## src/rtl/sm_mult_arbiter.sv

```systemverilog
// Two-requester round-robin arbiter in front of a sequential 4-bit shift-add
// sign-magnitude multiplier (5-bit operands, 9-bit result).
module sm_mult_arbiter (
  input  logic       clk_i,
  input  logic       rst_ni,
  input  logic [1:0] req_i,
  input  logic [4:0] a0_i,
  input  logic [4:0] b0_i,
  input  logic [4:0] a1_i,
  input  logic [4:0] b1_i,
  output logic [1:0] grant_o,
  output logic       busy_o,
  output logic [1:0] done_o,
  output logic [8:0] mult_o
);

  typedef enum logic [1:0] {IDLE, CALC, DONE} state_t;

  typedef struct packed {
    logic       a_s;
    logic [3:0] a_m;
    logic       b_s;
    logic [3:0] b_m;
  } opnd_t;

  state_t     state;
  opnd_t      op;
  logic       owner;
  logic       rr_ptr;
  logic [7:0] acc;
  logic [1:0] cnt;
  logic [7:0] addend;
  logic [7:0] acc_nxt;

  // Gated by reset so no grant is visible while the block is held in reset.
  always_comb begin
    grant_o = 2'b00;
    if (rst_ni && state == IDLE) begin
      case (req_i)
        2'b01:   grant_o = 2'b01;
        2'b10:   grant_o = 2'b10;
        2'b11:   grant_o = rr_ptr ? 2'b10 : 2'b01;
        default: grant_o = 2'b00;
      endcase
    end
  end

  always_comb begin
    addend  = op.a_m[cnt] ? ({4'b0000, op.b_m} << cnt) : 8'd0;
    acc_nxt = acc + addend;
  end

  always_ff @(posedge clk_i or negedge rst_ni) begin
    if (!rst_ni) begin
      state  <= IDLE;
      op     <= '0;
      owner  <= 1'b0;
      rr_ptr <= 1'b0;
      acc    <= 8'd0;
      cnt    <= 2'd0;
      mult_o <= 9'd0;
      done_o <= 2'b00;
      busy_o <= 1'b0;
    end else begin
      case (state)
        IDLE: begin
          if (|grant_o) begin
            op     <= grant_o[1] ? opnd_t'({a1_i, b1_i}) : opnd_t'({a0_i, b0_i});
            owner  <= grant_o[1];
            rr_ptr <= grant_o[0];  // next tie goes to the other requester
            acc    <= 8'd0;
            cnt    <= 2'd0;
            busy_o <= 1'b1;
            state  <= CALC;
          end
        end
        CALC: begin
          acc <= acc_nxt;
          cnt <= cnt + 2'd1;
          if (cnt == 2'd3) begin
            // Last partial product is folded in directly on the way out.
            mult_o <= {(op.a_s ^ op.b_s) & (|acc_nxt), acc_nxt};
            done_o <= owner ? 2'b10 : 2'b01;
            state  <= DONE;
          end
        end
        DONE: begin
          done_o <= 2'b00;
          busy_o <= 1'b0;
          state  <= IDLE;
        end
        default: state <= IDLE;
      endcase
    end
  end

endmodule
```

## config.mk

```make
export PLATFORM = asap7
export DESIGN_NAME = sm_mult_arbiter
export DESIGN_NICKNAME = d
export VERILOG_FILES = /design/src/rtl/sm_mult_arbiter.sv
export SDC_FILE = /design/constraint.sdc
export NUM_CORES = 1
export LEC_CHECK = 0
export ABC_AREA = 1
export BUFFER_PORTS_ARGS = -buffer_cell BUFx2_ASAP7_75t_R
export CAP_MARGIN = 20
export CORE_MARGIN = 1.5
export CORE_UTILIZATION = 58
export CORNER = TC
export DETAILED_ROUTE_END_ITERATION = 8
export PLACE_DENSITY = 0.81
export SLEW_MARGIN = 15
export SYNTH_ARGS = -nofsm -noshare
export SYNTH_HDL_FRONTEND = slang
export SYNTH_SLANG_ARGS = --single-unit
export TNS_END_PERCENT = 100
```

## constraint.sdc

```tcl
# times in ps, capacitances in fF
create_clock -name clk_i -period 540 [get_ports clk_i]
set_clock_uncertainty 15 [all_clocks]
set_input_delay 162 -clock clk_i [delete_from_list [all_inputs] [get_ports clk_i]]
set_output_delay 162 -clock clk_i [all_outputs]
set_load 3 [all_outputs]
```

==> results of run 1 <==
[flip-flops by register name (all words and copies together) (netlist names), 2 cells and up]
register  count
cnt           2
op           10
acc           8
mult_o        9
state         2
done_o        2
[worst paths after layout]
| path | start | end | depth (start not counted) |
|---|---|---|---|
| setup / recovery | rst_ni | grant_o[1] | 5 |
| hold reg to reg | acc[7] | acc[7] | 1 |
| min in group asynchronous | rst_ni | state[1] | 2 |
| hold / removal | acc[7] | acc[7] | 1 |
| max in group asynchronous | rst_ni | op[3] | 2 |
| setup reg to reg | cnt[0] | mult_o[8] | 14 |
[metrics by stage]
| step | utilization [%] | total power [W] |
|---|---|---|
| 3_5_place_dp | 67.79 | 0.0005023 |
| 2_1_floorplan | - | 0.0004660 |
| 4_1_cts | 68.78 | 0.0005426 |
| 5_1_grt | 68.78 | 0.0005646 |
| 6_report | 68.78 | 0.0005417 |
| 3_3_place_gp | 67.79 | 0.0004968 |
[cell families after synthesis]
| family | count (synthesis) |
|---|---|
| buffers and inverters | 62 |
| DFF | 36 |
| xor gates and xnor gates | 11 |
| and+or+nand+nor | 90 |
| adders and majority gates | 1 |
| other | 1 |
| AOI/OAI and AO/OA | 80 |
[worst max-delay path, stage by stage]
cell    delay (ps)
BUFx2           17
AND3x1          21
INVx1           41
NOR2x1          25
BUFx2           30
[layer usage]
| metal | track usage, % | vias to the layer above | share of wire [%] | routed length (um) |
|---|---|---|---|---|
| M1 | - | 1014 | - | - |
| M2 | 13.94 | 1394 | 33 | 226 |
| M3 | 15.71 | 162 | 53 | 359 |
| M4 | 2.661 | 29 | 11 | 73 |
| M5 | 1.969 | 0 | 3.1 | 21 |
| M6 | 0 | 0 | 0 | 0 |
| M7 | 0 | - | 0 | 0 |
[power groups by stage]
stage,Clock [W],Combinational [W],Sequential (W)
after floorplan,0,0.000312,0.000154
final,0.0000416,0.000346,0.000154
after CTS,0.0000417,0.000347,0.000154
after global routing,0.0000442,0.000364,0.000156
after global placement,0,0.000341,0.000156
after detailed placement,0,0.000346,0.000156
[cells in the final DEF, fill, tap and decap left out, types with 2 or more instances in the layout]
cell / netlist / final
INVx1: 49 / 49
BUFx2: 7 / 44
DFFASRHQNx1: 36 / 36
TIEHIx1: 1 / 36
NOR2x1: 31 / 31
NAND2x1: 27 / 27
AO21x1: 25 / 25
OAI21x1: 18 / 18
AOI21x1: 13 / 13
OR3x1: 11 / 11
AO22x1: 11 / 11
XOR2x2: 9 / 9
NAND3x1: 6 / 6
NAND2x2: 5 / 5
BUFx3: 0 / 5
AND3x1: 4 / 4
AO32x1: 4 / 4
AND2x2: 3 / 3
OAI22x1: 3 / 3
INVx4: 2 / 2
NOR2x2: 2 / 2
OA21x2: 2 / 2
[layout make-up]
class                   count  area [um2]  area share [%]
repair buffers             42       3.135           7.333
tie cells                  36       1.575           3.683
multi-input cells         182       19.71           46.11
clock buffers               7      0.5103           1.194
inverters                  52       2.377           5.559
clock inverters             1      0.1021          0.2387
well taps                  58       1.691           3.956
flip-flops and latches     36       13.65           31.92
==> flow_metrics.tcl, run 1 <==
set metrics [dict create \
    io_buffer_count 37 \
    drive_above_1_share_pct 21.35 \
    arrival_ps 297 \
    synth_top_area_share_pct 36.92 \
    yosys-top-cells-count "INVx1 (49), DFFASRHQNx1 (36), NOR2x1 (31), NAND2x1 (27), AO21x1 (25)" \
    synthFlopType "DFFASRHQNx1" \
    cellLeakagePower_nw 27.57 \
    synth_top_cell_by_area "DFFASRHQNx1" \
    hold_path.class "reg2reg" \
    rsz0062_at_grt "false" \
    post-place-ws_ps 68.43 \
    grt_pass1_wl_um 1135 \
    cts_inserted_buffers 5 \
    path_clk_slew_ps 36 \
    yosysSeqAreaShare_pct 36.92 \
    grt_pass1_vias 2500 \
    n_fill_cell 341 \
    rrSetupSlack_ps 102 \
    grt_max_degree 37 \
    final_area_um2 42.75 \
    combPwrFrac_pct 63.9 \
    first_pass_iters 4 \
    netSwitchingPower_w 0.0002773 \
    yosysWarnings 1 \
    required_ps 363 \
    fin_ws_ps 65.83 \
    design.core.area_um2 62.15 \
    globalplace.congestion 0.5250 \
    status "completed" \
    hpwl_um 546.7 \
    max_slew_margin_pct 57.89 \
    fin_cells 414 \
    syn_to_final_growth_pct 15.66 \
    initial_core_util_pct 59.46 \
    grt_remaining_overflow 0 \
    cp-start-kind "input pin" \
    synth_adder_area_share_pct 0.5523 \
    num_antenna_cells 0 \
    tritoncts "done" \
    fmaxAchievable_ghz 2.109 \
    yosysUniqueCellTypes 32 \
    clk_latency_ps 53 \
    fp.dieH_um 10.98 \
    sequentialPowerShare_pct 28.4 \
    power_frac_clock_pct 7.7 \
    cts.sinks 36 \
    synth-simple-area-share_pct 23.79 \
    grt_usage_pct 7.096 \
    drc_errors 0 \
    cts_setup_buffers 0 \
    num_vias 2599 \
    synth_most_common_cell "INVx1" \
    cts_resized 0 \
    pwr_density_cell_nw_per_um2 12670 \
    ys_ff_latch 36 \
    postCtsHoldBufs 0 \
    avgSynthCellArea_um2 0.1315 \
    synth_area_um2 36.96 \
    io_pins 38 \
    hold_viol_final 0 \
    crit_type "in2out" \
    p_int_w 0.0002643 \
    whs_ps 48.11 \
    htree_levels 2 \
    setup_tns_ps 0 \
    drt_wl_total_um 681 \
    cts_max_path_buffers 2 \
    drt_iter0_drc 49 \
    synth_comb_area_leader "compound AO/OA/AOI/OAI gates" \
    synth_compound_area_share_pct 24.14 \
    nNetsFinal 380 \
    critPathMaxFanout 11 \
    worst_pin_slew_ps 134.7 \
    cap_violations 0 \
    routed_via_density 6.278 \
    synth_area_leaders "DFFASRHQNx1 (37%), NOR2x1 (7.3%), NAND2x1 (6.4%)" \
    design.die.area_um2 120.6 \
    layout_min_cycle_time_ps 474.2 \
    drtAntennaViolNets 0 \
    root_buffer "BUFx2" \
    finalCritPeriodShare_pct 87.81 \
    wl_per_cell_um 1.645 \
    finalMaxSlewViolations 0 \
    numPlacedInstances 406 \
    place_area_um2 42.14 \
    async_flop_share_pct 100.0 \
    p_sw_share_pct 51.19 \
    synth_cells 281 \
    cp-end-kind "output port" \
    ir_drop_uv 2633 \
    finalSetupViolCount 0 \
    die_width_um 10.98 \
    synthXorXnorAreaFrac_pct 4.852 \
    core.rowCount 29 \
]
No activity file was read; power rests on OpenSTA's default activity.
==> run 2: changes to the inputs <==
- CORE_MARGIN: 1.5 -> 1
==> flow_metrics.tcl, run 2 (synthesized netlist as in run 1, its figures left out) <==
set metrics [dict create \
    drive_above_1_share_pct 21.35 \
    grt_remaining_overflow 0 \
    num_vias 2564 \
    cts.sinks 36 \
    hold_path.class "reg2reg" \
    fp.dieH_um 9.982 \
    setup_tns_ps 0 \
    power_frac_clock_pct 9.6 \
    rsz0062_at_grt "false" \
    grt_pass1_wl_um 1104 \
    total_power_w 0.0005512 \
    cp-start-kind "input pin" \
    netSwitchingPower_w 0.0002764 \
    finalMaxSlewViolations 0 \
    reg_top3 "op: 10 flops, mult_o: 9 flops, acc: 8 flops" \
    wl_per_cell_um 1.556 \
    num_antenna_cells 0 \
    htree_levels 2 \
    status "completed" \
    postCtsHoldBufs 0 \
    core.rowCount 29 \
    root_buffer "BUFx2" \
    fmaxAchievable_ghz 2.112 \
    slowest_stage "INVx1" \
    slowest_delay_ps 40 \
    cts_max_path_buffers 2 \
    path_clk_slew_ps 36 \
    rrSetupSlack_ps 99 \
    cts_resized 0 \
    io_pins 38 \
    tritoncts "done" \
    max_slew_margin_pct 58.07 \
    n_fill_cell 360 \
    finalCritPeriodShare_pct 87.69 \
    grt_usage_pct 8.651 \
    worst_pin_slew_ps 134.2 \
    cap_violations 0 \
    cts_setup_buffers 0 \
    cp-end-kind "output port" \
    finalSetupViolCount 0 \
    grt_pass1_vias 2490 \
    cellLeakagePower_nw 28.00 \
    grt_max_degree 37 \
    cts_inserted_buffers 5 \
    syn_to_final_growth_pct 16.33 \
    hold_viol_final 0 \
    pwr_density_cell_nw_per_um2 12820 \
    initial_core_util_pct 59.46 \
    die_width_um 9.982 \
    drc_errors 0 \
    layout_min_cycle_time_ps 473.6 \
    top_register "op" \
    io_buffer_count 37 \
    critPathMaxFanout 11 \
    largest_register_ffs 10 \
    design.die.area_um2 99.64 \
    worstPathCellList "BUFx2, AND3x1, INVx1, NOR2x1, BUFx2" \
    clk_latency_ps 54 \
    arrival_ps 297 \
    drt_wl_total_um 644 \
    design.core.area_um2 62.15 \
    crit_type "in2out" \
    drtAntennaViolNets 0 \
    drt_iter0_drc 35 \
    layout_common_cells "INVx1 (49), BUFx2 (42), DFFASRHQNx1 (36), TIEHIx1 (36), NOR2x1 (31)" \
    required_ps 363 \
    hpwl_um 528.5 \
    first_pass_iters 3 \
    nNetsFinal 380 \
    p_int_w 0.0002747 \
    p_sw_share_pct 50.15 \
    path_common_cell "BUFx2" \
    combPwrFrac_pct 62.4 \
    sequentialPowerShare_pct 28.0 \
    layout_commonest_cell "INVx1" \
    ir_drop_uv 3184 \
    globalplace.congestion 0.5569 \
    routed_via_density 6.193 \
]
## run 2: cell count changes in the layout (fill, tap and decap cells not counted)
cell	delta
INVx6	+1
BUFx2	-2
BUFx10	+1
BUFx8	+1
INVx5	-1
## run 2: critical path: cells and delay by family
family / cells / cell delay, ps
buffers and inverters: 3 / 87
AND/OR/NAND/NOR: 2 / 46
## run 2: power groups by stage
| stage | combinational [W] | clock [W] | sequential (W) |
|---|---|---|---|
| 2_1_floorplan | 0.000312 | 0 | 0.000154 |
| 3_3_place_gp | 0.000341 | 0 | 0.000156 |
| 3_5_place_dp | 0.000344 | 0 | 0.000157 |
| 4_1_cts | 0.000345 | 0.0000534 | 0.000154 |
| 5_1_grt | 0.000363 | 0.0000558 | 0.000157 |
| 6_report | 0.000344 | 0.0000530 | 0.000154 |
## run 2: worst paths after layout
check,from,endpoint,cells after the start
max,rst_ni,grant_o[1],5
min,acc[7],acc[7],1
max reg2reg,cnt[0],mult_o[8],14
min reg2reg,acc[7],acc[7],1
max in group asynchronous,rst_ni,op[9],2
min in group asynchronous,rst_ni,mult_o[4],2
## run 2: layout make-up
type | count | area [um2] | share of cell area (%)
sequential | 36 | 13.65 | 31.74
multi-input combinational | 182 | 19.71 | 45.85
tap | 58 | 1.691 | 3.934
tie | 36 | 1.575 | 3.662
inverter | 52 | 2.377 | 5.527
timing repair buffer | 42 | 3.135 | 7.291
clock buffer | 7 | 0.7436 | 1.729
clock inverter | 1 | 0.1166 | 0.2713
## run 2: metrics by stage
step	setup WS, ps	hold WS [ps]	cell area [um2]	cells	utilization, %
2_1_floorplan	103.9	44.44	38.49	316	-
3_3_place_gp	68.05	46.01	42.14	406	67.79
3_5_place_dp	67.12	47.70	42.14	406	67.79
4_1_cts	66.42	46.22	43.00	414	69.18
5_1_grt	59.81	47.49	43.00	414	69.18
6_report	66.45	46.69	43.00	414	69.18
## run 2: per-layer routing
layer  GRT usage (%)  wire length (um)
M7                 0                 0
M2             17.95               234
M4             3.122                55
M3             18.35               330
M5             2.614                23
M6                 0                 0
==> run 3: changes to the inputs <==
- ABC_AREA: 1 -> unset
- PLACE_DENSITY: 0.81 -> 0.82
==> flow_metrics.tcl, run 3 <==
set metrics [dict create \
    status "completed" \
    synth_top_cell_by_area "DFFASRHQNx1" \
    pwr_density_cell_nw_per_um2 13930 \
    slowest_delay_ps 75 \
    final_area_um2 40.96 \
    num_vias 2421 \
    synth_top_area_share_pct 38.60 \
    synth_area_um2 35.36 \
    cp-start-kind "flop" \
    htree_levels 2 \
    drc_errors 0 \
    slowest_stage "DFFASRHQNx1" \
    syn_to_final_growth_pct 15.84 \
    fin_cells 379 \
    cts.sinks 36 \
    layout_common_cells "BUFx2 (43), INVx1 (41), DFFASRHQNx1 (36), TIEHIx1 (36), NAND2x1 (21)" \
    num_antenna_cells 0 \
    nNetsFinal 348 \
    top_register "op" \
    wl_per_cell_um 1.602 \
    fp.dieH_um 9.807 \
    grt_usage_pct 8.154 \
    cp-end-kind "flop" \
    required_ps 574 \
    numPlacedInstances 372 \
    post-place-ws_ps 65.08 \
    die_width_um 9.807 \
    path_clk_slew_ps 32 \
    crit_type "reg2reg" \
    hold_path.class "reg2reg" \
    grt_pass1_vias 2316 \
    cts_setup_buffers 0 \
    synth_most_common_cell "INVx1" \
    first_pass_iters 4 \
    drt_wl_total_um 607 \
    fin_ws_ps 57.41 \
    rrSetupSlack_ps 57 \
    wl_m2_um 204 \
    finalCritPeriodShare_pct 89.37 \
    finalSetupViolCount 0 \
    grt_pass1_wl_um 1019 \
    design.core.area_um2 58.79 \
    synthFlopType "DFFASRHQNx1" \
    largest_register_ffs 10 \
    core.rowCount 28 \
    clk_latency_ps 52 \
    avgSynthCellArea_um2 0.1403 \
    cap_violations 0 \
    tritoncts "done" \
    finalMaxSlewViolations 0 \
    initial_core_util_pct 60.14 \
    critPathMaxFanout 9 \
    io_pins 38 \
    design.die.area_um2 96.18 \
    grt_max_degree 37 \
    worst_pin_slew_ps 105.1 \
    grt_remaining_overflow 0 \
    async_flop_share_pct 100.0 \
    globalplace.congestion 0.5557 \
    ir_drop_uv 3029 \
    ys_ff_latch 36 \
    cts_inserted_buffers 5 \
    cellLeakagePower_nw 26.47 \
    routed_via_density 6.388 \
    yosysSeqAreaShare_pct 38.60 \
    wl_m3_um 310 \
    crit_family "simple AND/OR/NAND/NOR gates" \
    layout_min_cycle_time_ps 482.6 \
    drt_iter0_drc 47 \
    synth_area_leaders "DFFASRHQNx1 (39%), NAND2x1 (5.2%), OA21x2 (5.2%)" \
    setup_tns_ps 0 \
    worstPathCellList "INVx2, OR4x1, AND2x2, FAx1, OR2x2, OA31x2, AO31x2, AO31x2, MAJx2, XNOR2x2, OR5x1, AO22x2" \
    arrival_ps 517 \
    crit_buf_inv 1 \
    reg_top3 "op: 10 flops, mult_o: 9 flops, acc: 8 flops" \
    cts_resized 0 \
    yosysWarnings 1 \
    hpwl_um 477.6 \
    wl_m4_um 73 \
    postCtsHoldBufs 0 \
    place_area_um2 40.31 \
    fmaxAchievable_ghz 2.072 \
    yosys-top-cells-count "INVx1 (41), DFFASRHQNx1 (36), NAND2x1 (21), OA21x2 (18), AO21x1 (15)" \
    cts_max_path_buffers 2 \
    drive_above_1_share_pct 39.01 \
    layout_commonest_cell "BUFx2" \
    max_slew_margin_pct 67.16 \
    synth_cells 252 \
    drtAntennaViolNets 0 \
    path_common_cell "AO31x2" \
    io_buffer_count 37 \
    hold_viol_final 0 \
    root_buffer "BUFx2" \
    rsz0062_at_grt "false" \
    yosysUniqueCellTypes 39 \
]
[run 3: stage by stage]
step	util [%]	power (W)	hold WS [ps]
4_1_cts	69.67	0.0005708	45.53
2_1_floorplan	-	0.0004887	45.77
3_5_place_dp	68.58	0.0005286	51.43
5_1_grt	69.67	0.0005925	48.19
3_3_place_gp	68.58	0.0005245	51.06
6_report	69.67	0.0005704	47.16
[run 3: final cells by class]
type	instances	area (um2)
clock buffers	7	0.6415
fillers	325	17.83
inverters	43	1.910
multi-input cells	159	18.41
flip-flops and latches	36	13.65
well taps	56	1.633
tie cells	36	1.575
repair buffers	42	3.135
[run 3: logic make-up (layout without fill, tap and decap cells)]
group,Yosys count,in the layout,synth area share (%)
compound gates,82,82,29.73
xor+xnor,11,11,5.113
fa+ha+maj,3,3,1.320
buf+inv,56,92,9.196
flops,36,36,38.60
other cells,1,36,0.1237
simple gates,63,63,15.92
[run 3: path summary, 6_finish.rpt]
path	start	endpoint	cells after the start
max	cnt[1]	mult_o[8]	12
min in group asynchronous	rst_ni	done_o[0]	2
max in group asynchronous	rst_ni	rr_ptr	2
min	owner	done_o[1]	1
max reg2reg	cnt[1]	mult_o[8]	12
min reg2reg	owner	done_o[1]	1
[run 3: layer usage]
| layer | share of wire [%] | GRT usage, % | vias to the layer above |
|---|---|---|---|
| M1 | - | - | 957 |
| M2 | 34 | 17.13 | 1320 |
| M3 | 51 | 16.77 | 124 |
| M4 | 12 | 3.519 | 20 |
| M5 | 3.0 | 2.314 | 0 |
| M6 | 0 | 0 | 0 |
| M7 | 0 | 0 | - |
[run 3: report_power, final]
group / total [W] / switching, W / internal, W
Combinational: 0.000357 / 0.000176 / 0.000181
Clock: 0.0000440 / 0.0000250 / 0.0000190
Sequential: 0.000169 / 0.0000378 / 0.000132
